## config.mk

```make
export PLATFORM = asap7
export DESIGN_NAME = tmr1_peripheral
export DESIGN_NICKNAME = d
export VERILOG_FILES = /design/src/rtl/tmr1_pkg.sv /design/src/rtl/sync_edge_detect.sv /design/src/rtl/tmr1_peripheral.sv
export SDC_FILE = /design/constraint.sdc
export NUM_CORES = 1
export LEC_CHECK = 0
export ABC_AREA = 1
export BUFFER_PORTS_ARGS = -buffer_cell BUFx3_ASAP7_75t_R
export CORE_MARGIN = 3
export CORE_UTILIZATION = 54
export CORNER = WC
export CTS_CLUSTER_DIAMETER = 40
export DETAILED_ROUTE_END_ITERATION = 16
export PLACE_DENSITY = 0.79
export SYNTH_ARGS = -nofsm -noshare
export SYNTH_HDL_FRONTEND = slang
export SYNTH_SLANG_ARGS = --single-unit
```

## constraint.sdc

```tcl
# times in ps, capacitances in fF
create_clock -name clk -period 380 [get_ports clk]
set_input_delay 57 -clock clk [delete_from_list [all_inputs] [get_ports clk]]
set_output_delay 57 -clock clk [all_outputs]
set_load 0.5 [all_outputs]
```

## src/rtl/tmr1_pkg.sv

```systemverilog
// Shared definitions for the Timer1 peripheral: default register addresses,
// T1CON bit positions and the prescaler mask helper.
package tmr1_pkg;

    localparam logic [8:0] TMR1L_ADDR_DFLT = 9'h00E;
    localparam logic [8:0] TMR1H_ADDR_DFLT = 9'h00F;
    localparam logic [8:0] T1CON_ADDR_DFLT = 9'h010;

    localparam int T1CKPS_HI = 5;
    localparam int T1CKPS_LO = 4;
    localparam int T1OSCEN   = 3;
    localparam int T1SYNC_N  = 2;
    localparam int TMR1CS    = 1;
    localparam int TMR1ON    = 0;

    // Low psc bits that must all be set before a source tick passes through.
    function automatic logic [2:0] prescale_mask(input logic [1:0] ckps);
        logic [2:0] mask;
        case (ckps)
            2'd0:    mask = 3'b000;
            2'd1:    mask = 3'b001;
            2'd2:    mask = 3'b011;
            default: mask = 3'b111;
        endcase
        return mask;
    endfunction

endpackage

```

## src/rtl/sync_edge_detect.sv

```systemverilog
// Optional N-flop synchroniser followed by a one-flop rising-edge detector.
// Latency: SYNC_STAGES clk cycles to the pulse; the pulse itself is combinational off the last flop.
// Backpressure: none, free-running.
module sync_edge_detect #(
    parameter int SYNC_STAGES = 2
) (
    input  logic clk,
    input  logic rst,
    input  logic din,
    output logic rise
);

    logic level;
    logic edge_q;

    generate
        if (SYNC_STAGES > 0) begin : g_sync
            logic [SYNC_STAGES-1:0] sync_q;

            always_ff @(posedge clk or posedge rst) begin
                if (rst) begin
                    sync_q <= '0;
                end else begin
                    sync_q[0] <= din;
                    for (int i = 1; i < SYNC_STAGES; i++) begin
                        sync_q[i] <= sync_q[i-1];
                    end
                end
            end

            assign level = sync_q[SYNC_STAGES-1];
        end else begin : g_direct
            assign level = din;
        end
    endgenerate

    always_ff @(posedge clk or posedge rst) begin
        if (rst) begin
            edge_q <= 1'b0;
        end else begin
            edge_q <= level;
        end
    end

    assign rise = level & ~edge_q;

endmodule

```

## src/rtl/tmr1_peripheral.sv

```systemverilog
// PIC16-style Timer1: 16-bit counter with 1/2/4/8 prescaler, clkout or synchronised T1CKI source.
// Latency: clkout edge to count 1 clk, t1cki edge to count 3-4 clk; register write visible next cycle.
// Backpressure: none; writes are single-cycle strobes and reads are combinational.
module tmr1_peripheral
    import tmr1_pkg::*;
#(
    parameter logic [8:0] TMR1L_ADDR = TMR1L_ADDR_DFLT,
    parameter logic [8:0] TMR1H_ADDR = TMR1H_ADDR_DFLT,
    parameter logic [8:0] T1CON_ADDR = T1CON_ADDR_DFLT
) (
    input  logic       clk,
    input  logic       rst,
    input  logic       clkout,
    input  logic       t1cki,
    input  logic [8:0] addr,
    input  logic [7:0] data_in,
    input  logic       wr_en,
    output logic [7:0] data_out,
    output logic       tmr1if_set_en
);

    logic [7:0]  tmr1l;
    logic [7:0]  tmr1h;
    logic [5:0]  t1con;
    logic [2:0]  psc;
    logic [2:0]  psc_mask;
    logic [15:0] cnt;
    logic [15:0] cnt_nxt;
    logic        int_tick;
    logic        ext_tick;
    logic        src_tick;
    logic        run_tick;
    logic        inc;
    logic        wr_l;
    logic        wr_h;
    logic        wr_c;
    logic        tmr_wr;

    sync_edge_detect #(.SYNC_STAGES(0)) u_clkout_edge (
        .clk  (clk),
        .rst  (rst),
        .din  (clkout),
        .rise (int_tick)
    );

    sync_edge_detect #(.SYNC_STAGES(2)) u_t1cki_edge (
        .clk  (clk),
        .rst  (rst),
        .din  (t1cki),
        .rise (ext_tick)
    );

    assign wr_l   = wr_en && (addr == TMR1L_ADDR);
    assign wr_h   = wr_en && (addr == TMR1H_ADDR);
    assign wr_c   = wr_en && (addr == T1CON_ADDR);
    assign tmr_wr = wr_l | wr_h;

    // Both detectors run regardless of TMR1CS so switching source never fakes an edge.
    assign src_tick = t1con[TMR1CS] ? ext_tick : int_tick;
    assign run_tick = src_tick & t1con[TMR1ON];
    assign psc_mask = prescale_mask(t1con[T1CKPS_HI:T1CKPS_LO]);
    assign inc      = run_tick && ((psc & psc_mask) == psc_mask) && !tmr_wr;

    assign cnt     = {tmr1h, tmr1l};
    assign cnt_nxt = cnt + 16'd1;

    always_ff @(posedge clk or posedge rst) begin
        if (rst) begin
            psc <= 3'd0;
        end else if (tmr_wr) begin
            psc <= 3'd0;
        end else if (run_tick) begin
            psc <= psc + 3'd1;
        end
    end

    // A counter byte write beats a coincident increment, including a would-be overflow.
    always_ff @(posedge clk or posedge rst) begin
        if (rst) begin
            tmr1l         <= 8'h00;
            tmr1h         <= 8'h00;
            tmr1if_set_en <= 1'b0;
        end else begin
            tmr1if_set_en <= inc && (cnt == 16'hFFFF);
            if (wr_l) begin
                tmr1l <= data_in;
            end else if (wr_h) begin
                tmr1h <= data_in;
            end else if (inc) begin
                tmr1l <= cnt_nxt[7:0];
                tmr1h <= cnt_nxt[15:8];
            end
        end
    end

    always_ff @(posedge clk or posedge rst) begin
        if (rst) begin
            t1con <= 6'h00;
        end else if (wr_c) begin
            t1con <= data_in[5:0];
        end
    end

    always_comb begin
        data_out = 8'h00;
        if (addr == TMR1L_ADDR) begin
            data_out = tmr1l;
        end else if (addr == TMR1H_ADDR) begin
            data_out = tmr1h;
        end else if (addr == T1CON_ADDR) begin
            data_out = {2'b00, t1con};
        end
    end

endmodule
```

# After elaboration in Yosys (flattened, before gate mapping)
# Cells that the tools add are included.
# classes
reduce_logical	13
muxes	12
bitwise_logic	8
eq_ne	8
n_addsub	2
# ops
op	n
8-bit 2-to-1 mux	7
9-bit by 4-bit == test with 1-bit output, second input constant	2
16-bit by 1-bit adder with 16-bit output, second input constant	1
16-bit == test, second input constant	1
9-bit by 5-bit == test with 1-bit output, second input constant	1
3-bit one-hot mux with 3 select lines	1
1-bit logical AND	6
3-bit 2-to-1 mux	2
6-bit 2-to-1 mux	1
2-bit nonzero test	3
2-bit AND reduction	2
3-bit by 1-bit adder with 3-bit output, second input constant	1
1-bit AND	3
3-bit AND	1
3-bit == test	1
1-bit NOT	3
2-bit by 1-bit == test with 1-bit output, second input constant	1
2-bit == test, second input constant	1
2-bit logical NOT	1
2-bit != test, second input constant	1
1-bit logical NOT	1
1-bit 2-to-1 mux	1
1-bit bitwise OR	1
# word_totals
output_inout_bits	9
elab_cells	51
regBits	30

# Depth between registers and ports, before layout
# Gate-level depths: netlist of run 1.
# depth
word_depth	9
depth_mapped	9
depth_no_buf	8

# By module
# From an unflattened synthesis of run 1, not the netlist that was laid out.
# hier_totals
cells_unflattened	296
area_unflattened_um2	36.785
# by_module_without_submodules
mod	n_inst	area_per_inst_um2	cells_each
tmr1_peripheral	1	34.642	283
sync_edge_detect at u_t1cki_edge	1	1.531	9
sync_edge_detect at u_clkout_edge	1	0.612	4

# Least setup slack after synthesis of run 1
# No wires, ideal clock.
# synth_path
path_type	register to register
start	register psc[0]
end	register tmr1l[5]
arrival_ps	372.0
synth_period_minus_slack_ps	412.1
slack_ps	-32.1
stages_incl_launch_ff	10
cell_sequence	DFFASRHQNx1 > INVx1 > AO21x1 > OAI21x1 > INVx1 > NAND2x1 > OAI21x1 > BUFx6f > OAI21x1 > OAI21x1
# synth_via
elab_chain_cells	6
# synth_lines
item	line_no	text
start: declaration	tmr1_peripheral.sv:25	logic [2:0] psc;
start signal: assignment	tmr1_peripheral.sv:73	psc <= psc + 3'd1;
3-bit AND	tmr1_peripheral.sv:62	assign inc = run_tick && ((psc & psc_mask) == psc_mask) && !tmr_wr;
3-bit == test	tmr1_peripheral.sv:62	
1-bit logical AND (2 in a row)	tmr1_peripheral.sv:62	
2-bit nonzero test (no line)	n/a	
2-bit AND reduction (no line)	n/a	
end signal: assignment	tmr1_peripheral.sv:86	tmr1l <= data_in;
end signal: assignment	tmr1_peripheral.sv:90	tmr1l <= cnt_nxt[7:0];
end: declaration	tmr1_peripheral.sv:22	logic [7:0] tmr1l;
# Every way passes these cells.
# A chain may end at the register's enable or synchronous reset.

# Worst setup path after layout of run 1
# layout_path
start	register t1con[1]
end	register tmr1h[5]
# layout_via
elab_chain_cells	6
# layout_lines
item	line_no	text
start: declaration	tmr1_peripheral.sv:24	logic [5:0] t1con;
start signal: assignment	tmr1_peripheral.sv:100	t1con <= data_in[5:0];
1-bit 2-to-1 mux	tmr1_peripheral.sv:59	assign src_tick = t1con[TMR1CS] ? ext_tick : int_tick;
1-bit AND	tmr1_peripheral.sv:60	assign run_tick = src_tick & t1con[TMR1ON];
1-bit logical AND (2 in a row)	tmr1_peripheral.sv:62	
2-bit nonzero test (no line)	n/a	
2-bit AND reduction (no line)	n/a	
end signal: assignment	tmr1_peripheral.sv:88	tmr1h <= data_in;
end signal: assignment	tmr1_peripheral.sv:91	tmr1h <= cnt_nxt[15:8];
end: declaration	tmr1_peripheral.sv:23	logic [7:0] tmr1h;
# Every way passes these cells.

==> run metrics, run 1 <==
status completed; Die W approximately 14 um; core area 63.0 sq um; CTS buffer count 5; pwr dens 5630 nW/um^2; GP Congestion 0.575; crit path DAT approximately 430 ps; CP max stage cell DFFASRHQNx1; worst path cell trace NOR3x1 -> INVx1 -> AOI21x1 -> NAND2x1 -> BUFx3 -> AOI21x1 -> BUFx6f -> NAND2x1 -> OAI21x1; CTS tree done; RSZ-0062 raised after global routing true; Clock Latency Late Sink around 78 ps; Hold Path Class in2reg; CP max stage delay 122 ps; Final nets between 400 and 500; Avg WL per Cell 1.76 um; initial DRC count 46; DR vias/cell about 6.1; maximum VDD drop 0.00242 V; area grow syn2layout 34.6%; Period minus WS final 379 ps; actual slew at the worst max-slew pin approximately 200 ps; Port Buffers 30; Die Ht 14.1 um; leading area contributor after synthesis DFFASRHQNx1; Syn Area/Cell 0.128 sq um; Post-Syn Area 35.5 sq um; H-tree levels 2; Top Family by Delay on Critical Path flip-flops; Primary FF master, synth DFFASRHQNx1; WP buf/inv 3; crit path kind reg2reg; Final ANT Viol Nets 0; CP startpoint kind flop; Yosys reg bits 30; row cnt 29; Clk pin slew, worst setup/hold paths 48 ps; Leak Pwr between 0.6 and 0.7 uW; # fillers 315; Remaining DRCs 0; largest cells by area after synthesis DFFASRHQNx1 (32%), OAI21x1 (14%), NAND2x1 (11%), NOR2x1 (8.4%), INVx1 (5.5%); largest net degree at the start of global routing 31; Detail Placement HPWL ~640 um; final hold vios 0; Initial Util 56.3%; share of cells above drive strength 1 36.8%; Crit. End Element flop; Total GRT Usage 5.02%; Warnings, synthesis 1; # setup viols final 0; Util after Layout between 70% and 80%; dpl cells 427; placed instance area 44.1 sq um; Max Slew Vio Count 0; MaxCap Viol Count 0; maximum clock frequency ~2.6 GHz; TritonRoute pass-1 iters 4; asr flop ratio synth 100%; CTS Buffer Depth 2; DIE AREA a little under 200 sq um; Root Buffer BUFx2; first-pass GRT wire length around 1.3 mm; CP required 429 ps; vias in the first global route 2695; Layout Skew 8.11 ps; antenna diode count 0; Slew HR 37.7%; Total Wirelength roughly 820 um; Synth top area share 32.0%; vias post-DR ~2800; Non-Filler Instances 463; Synth cell types 31; IO Count 31; clock sink total 30; remaining global-route overflow 0; post-route cell area 47.8 sq um; crit share post-route 99.8%; Critical Path Fanout Max 5; register area share after synthesis 32.0%; post-synthesis instance total 278
final timing paths:
path	startpoint	end	slack [ps]	cells after the start
hold / removal	data_in[1]	t1con[1]$_DFFE_PP0P_	15	3
max in group asynchronous	rst	tmr1l[2]$_DFFE_PP0P_	313	2
setup / recovery	t1con[1]$_DFFE_PP0P_	tmr1h[5]$_DFFE_PP0P_	0.8	9
setup reg to reg	t1con[1]$_DFFE_PP0P_	tmr1h[5]$_DFFE_PP0P_	0.8	9
hold reg to reg	u_t1cki_edge.g_sync.sync_q[0]$_DFF_PP0_	u_t1cki_edge.g_sync.sync_q[1]$_DFF_PP0_	69	1
min in group asynchronous	rst	psc[2]$_DFFE_PP0P_	16	2
placed cells by master (no fill, tap or decap), drive strengths merged:
cell type	instances
AOI22	4
NOR3	4
BUF	103
INV	48
XNOR2	1
OR2	1
NAND2	47
AND5	1
AND2	10
AO21	1
TIEHI	30
NOR2	36
AOI21	14
AO32	2
NAND3	11
OR4	2
DFFASRHQN	30
AND4	1
OR3	2
OAI21	44
XOR2	5
AND3	8
timing repair:
action	in CTS	in global routing
resized for setup	10	16
setup endpoints to repair	16	24
setup buffers	9	15
hold endpoints to repair	2	1
hold buffers	4	1
pin swaps	5	14
metal layers:
metal | vias to the layer above | wire length [um] | GRT usage (%)
M1 | 1104 | - | -
M2 | 1537 | 263 | 10.4
M3 | 152 | 426 | 10.0
M4 | 41 | 84 | 1.98
M5 | 4 | 41 | 1.94
M6 | 0 | 0 | 0
M7 | - | 0 | 0
kinds of logic (layout without fill, tap and decap cells):
kind of cell	Yosys count	count (layout)	share of synthesized area, %
buffers and inverters	53	151	7.48
flip-flops	30	30	32.0
XOR/XNOR	6	6	2.71
other	1	30	0.123
AND/OR/NAND/NOR	123	123	36.0
AO/OA/AOI/OAI	65	65	21.6
report_power, final:
group	internal [uW]	switching [uW]	total, uW	leakage [uW]
Sequential	69.5	6.29	75.9	0.0728
Clock	27.1	27.6	54.7	0.0137
Combinational	61.0	76.7	138	0.520
sequential cells by signal, summed over array words and instances (netlist names):
register,cells
tmr1if_set_en,1
u_t1cki_edge.g_sync.sync_q,2
tmr1l,8
u_t1cki_edge.edge_q,1
tmr1h,8
t1con,6
psc,3
u_clkout_edge.edge_q,1
synth_stat cells, types with 2 or more instances:
cell / count
OR4x1: 2
XOR2x2: 5
AO32x1: 2
NOR3x1: 3
BUFx2: 3
AOI21x1: 14
OR3x1: 2
AOI22x1: 4
NAND2x1: 43
INVx1: 45
INVx2: 2
NAND3x1: 9
NOR2x1: 34
NOR2x2: 2
AND2x2: 10
AND3x1: 7
OAI21x1: 44
DFFASRHQNx1: 30
NAND3x2: 2
NAND2x2: 4
cell type report:
cell class	instances	area (sq um)	area share (%)
repair buffers	96	8.50	17.8
well taps	58	1.69	3.54
tie cells	30	1.31	2.75
clock inverters	1	0.0875	0.183
clock buffers	7	0.744	1.56
multi-input cells	194	21.8	45.6
flip-flops and latches	30	11.4	23.8
inverters	47	2.26	4.73
worst reg2reg max path, stage by stage, from the launching register on:
cell and delay [ps]:
DFFASRHQNx1 122, NOR3x1 33, INVx1 19, AOI21x1 21, NAND2x1 24, BUFx3 33
AOI21x1 23, BUFx6f 39, NAND2x1 19, OAI21x1 19
per-stage QoR:
step | setup slack (ps) | hold slack, ps | total power [uW] | setup TNS, ps
after global routing | -14.4 | 9.47 | 278 | -87.6
after CTS | -0.978 | 2.82 | 260 | -1.38
after detailed placement | -1.32 | 61.8 | 199 | -2.45
after floorplan | -32.1 | 38.1 | 174 | -155
final | 0.848 | 14.7 | 269 | 0
after global placement | 2.55 | 61.8 | 197 | 0
No activity file was read; power rests on OpenSTA's default activity.
==> run 2: changes to the inputs <==
RECOVER_POWER = 25   (was default)
==> run 2 against run 1 <==
The run now ends with slew limit unresolved. Cell count stayed put. Sequential share of layout area about the same. Flip-flop and latch count is the same. Critical path depth unchanged. Combinational power hardly changed. Fmax unchanged.
==> run metrics, run 2 (synthesis gave the netlist of run 1 again) <==
RSZ-0062 raised after global routing true (unchanged); worst r2r src t1con[1]$_DFFE_PP0P_ (unchanged); CP startpoint kind flop (unchanged); Setup TNS 0 ps (unchanged); CTS Buffer Depth 2 (unchanged); Initial Util 56.3% (unchanged); Remaining DRCs 0 (unchanged); crit path kind reg2reg (unchanged); largest net degree at the start of global routing 31 (unchanged); clock sink total 30 (unchanged); Clk pin slew, worst setup/hold paths 48 ps (about the same); area grow syn2layout 34.5% (was 34.6%); Slew HR -22.8% (was 37.7%); pwr dens 5630 nW/um^2 (about the same); crit share post-route 99.8% (unchanged); CP required 429 ps (about the same); Total Wirelength 816 um (unchanged); hold depth 3 (unchanged); actual slew at the worst max-slew pin 393 ps (was 199 ps); MaxCap Viol Count 0 (unchanged); vias in the first global route 2695 (unchanged); biggest registers after layout tmr1h x8, tmr1l x8, t1con x6 (unchanged); CTS tree done (unchanged); first-pass GRT wire length 1.29 mm (unchanged); maximum VDD drop 0.00242 V (about the same); failing checks slew limit; Hold Path Class in2reg (unchanged); Period minus WS final 379 ps (unchanged); Port Buffers 30 (unchanged); DIE AREA 199 sq um (unchanged); H-tree levels 2 (unchanged); Critical Path Fanout Max 5 (unchanged); most frequent cells in the layout BUFx2 (48), OAI21x1 (44), BUFx3 (41), NAND2x1 (40), INVx1 (36) (was BUFx2 (46), OAI21x1 (44), BUFx3 (43), NAND2x1 (40), INVx1 (35)); row cnt 29 (unchanged); Detail Placement HPWL 643 um (unchanged); status complete, but fails checks (was completed); Total GRT Usage 5.02% (unchanged); Root Buffer BUFx2 (unchanged); Max Slew Vio Count 31 (was 0); CTS buffer count 5 (unchanged); TritonRoute pass-1 iters 4 (unchanged); worst r2r path cells 9 (unchanged); Die W 14.1 um (unchanged); maximum clock frequency 2.64 GHz (unchanged); IO Count 31 (unchanged); core area 63.0 sq um (unchanged); DR vias/cell 6.13 (unchanged); Leak Pwr 0.606 uW (was 0.607 uW); Critical R2R Capture tmr1h[5]$_DFFE_PP0P_ (unchanged); crit path DAT 428 ps (about the same); Avg WL per Cell 1.76 um (unchanged); initial DRC count 46 (unchanged); Worst setup startpoint t1con[1]$_DFFE_PP0P_ (unchanged); share of cells above drive strength 1 36.5% (was 36.8%); GP Congestion 0.575 (unchanged); # fillers 316 (was 315); final worst slack 0.848 ps (unchanged); worst reg2reg setup slack 0.8 ps (about the same); antenna diode count 0 (unchanged); leading cell type in the layout, fill and taps excluded BUFx2 (unchanged); Final ANT Viol Nets 0 (unchanged); Final nets 426 (unchanged); Tot Pwr 269 uW (about the same); Layout Skew 8.11 ps (unchanged); Clock Latency Late Sink 78 ps (about the same); end point of the critical path tmr1h[5]$_DFFE_PP0P_ (unchanged); remaining global-route overflow 0 (unchanged); pre-CTS setup slack -1.32 ps (unchanged); Crit. End Element flop (unchanged); # setup viols final 0 (unchanged); final hold vios 0 (unchanged); vias post-DR 2838 (unchanged); Die Ht 14.1 um (unchanged)
-- run 2: worst min-delay path by stage --
stage / from / slack (ps) / end
6_report: data_in[1] / 15 / t1con[1]$_DFFE_PP0P_
5_1_grt: data_in[2] / 9 / t1con[2]$_DFFE_PP0P_
4_1_cts: data_in[0] / 3 / tmr1h[0]$_DFFE_PP0P_
3_5_place_dp: t1cki / 62 / u_t1cki_edge.g_sync.sync_q[0]$_DFF_PP0_
3_3_place_gp: t1cki / 62 / u_t1cki_edge.g_sync.sync_q[0]$_DFF_PP0_
2_1_floorplan: clkout / 38 / u_clkout_edge.edge_q$_DFF_PP0_
-- run 2: per-layer routing --
| layer | share of wire, % | vias to the layer above | routed length, um | track usage, % |
|---|---|---|---|---|
| M2 | 32 | 1537 | 263 | 10.4 |
| M3 | 52 | 152 | 426 | 10.0 |
| M5 | 5.0 | 4 | 41 | 1.94 |
| M4 | 10 | 41 | 84 | 1.98 |
| M6 | 0 | 0 | 0 | 0 |
| M1 | - | 1104 | - | - |
| M7 | 0 | - | 0 | 0 |
-- run 2: cell type report --
cell class	count	area, sq um	area share (%)
Inverter	47	2.25	4.71
Tap cell	58	1.69	3.54
Tie cell	30	1.31	2.75
Clock buffer	7	0.744	1.56
Clock inverter	1	0.0875	0.183
Sequential cell	30	11.4	23.8
Multi-Input combinational cell	194	21.8	45.7
Timing Repair Buffer	96	8.47	17.8
-- run 2: stage by stage --
stage          hold slack (ps)  utilization (%)  instance area, sq um  cells
2_1_floorplan             38.1                -                  36.8    307
3_5_place_dp              61.8             69.9                  44.1    427
3_3_place_gp              61.8             69.9                  44.1    427
4_1_cts                   2.82             73.2                  46.1    448
6_report                  14.7             75.7                  47.7    463
5_1_grt                   9.47             75.7                  47.7    463
-- run 2: repair_timing --
action,4_1_cts,5_1_grt
pin swaps,5,14
endpoints found under the setup margin,16,24
hold buffers,4,1
endpoints found under the hold margin,2,1
setup buffers,9,15
resized for setup,10,16
-- run 2: critical path: stages (launching register included) --
cell and delay (ps):
DFFASRHQNx1 122, NOR3x1 33, INVx1 19, AOI21x1 20, NAND2x1 24, BUFx3 32
AOI21x1 23, BUFx6f 39, NAND2x1 18, OAI21x1 19
-- run 2: report_power, final --
group	switching (uW)	leakage (uW)	internal, uW	total (uW)
Combinational	76.7	0.519	60.9	138
Clock	27.6	0.0137	27.1	54.7
Sequential	6.29	0.0728	69.6	75.9
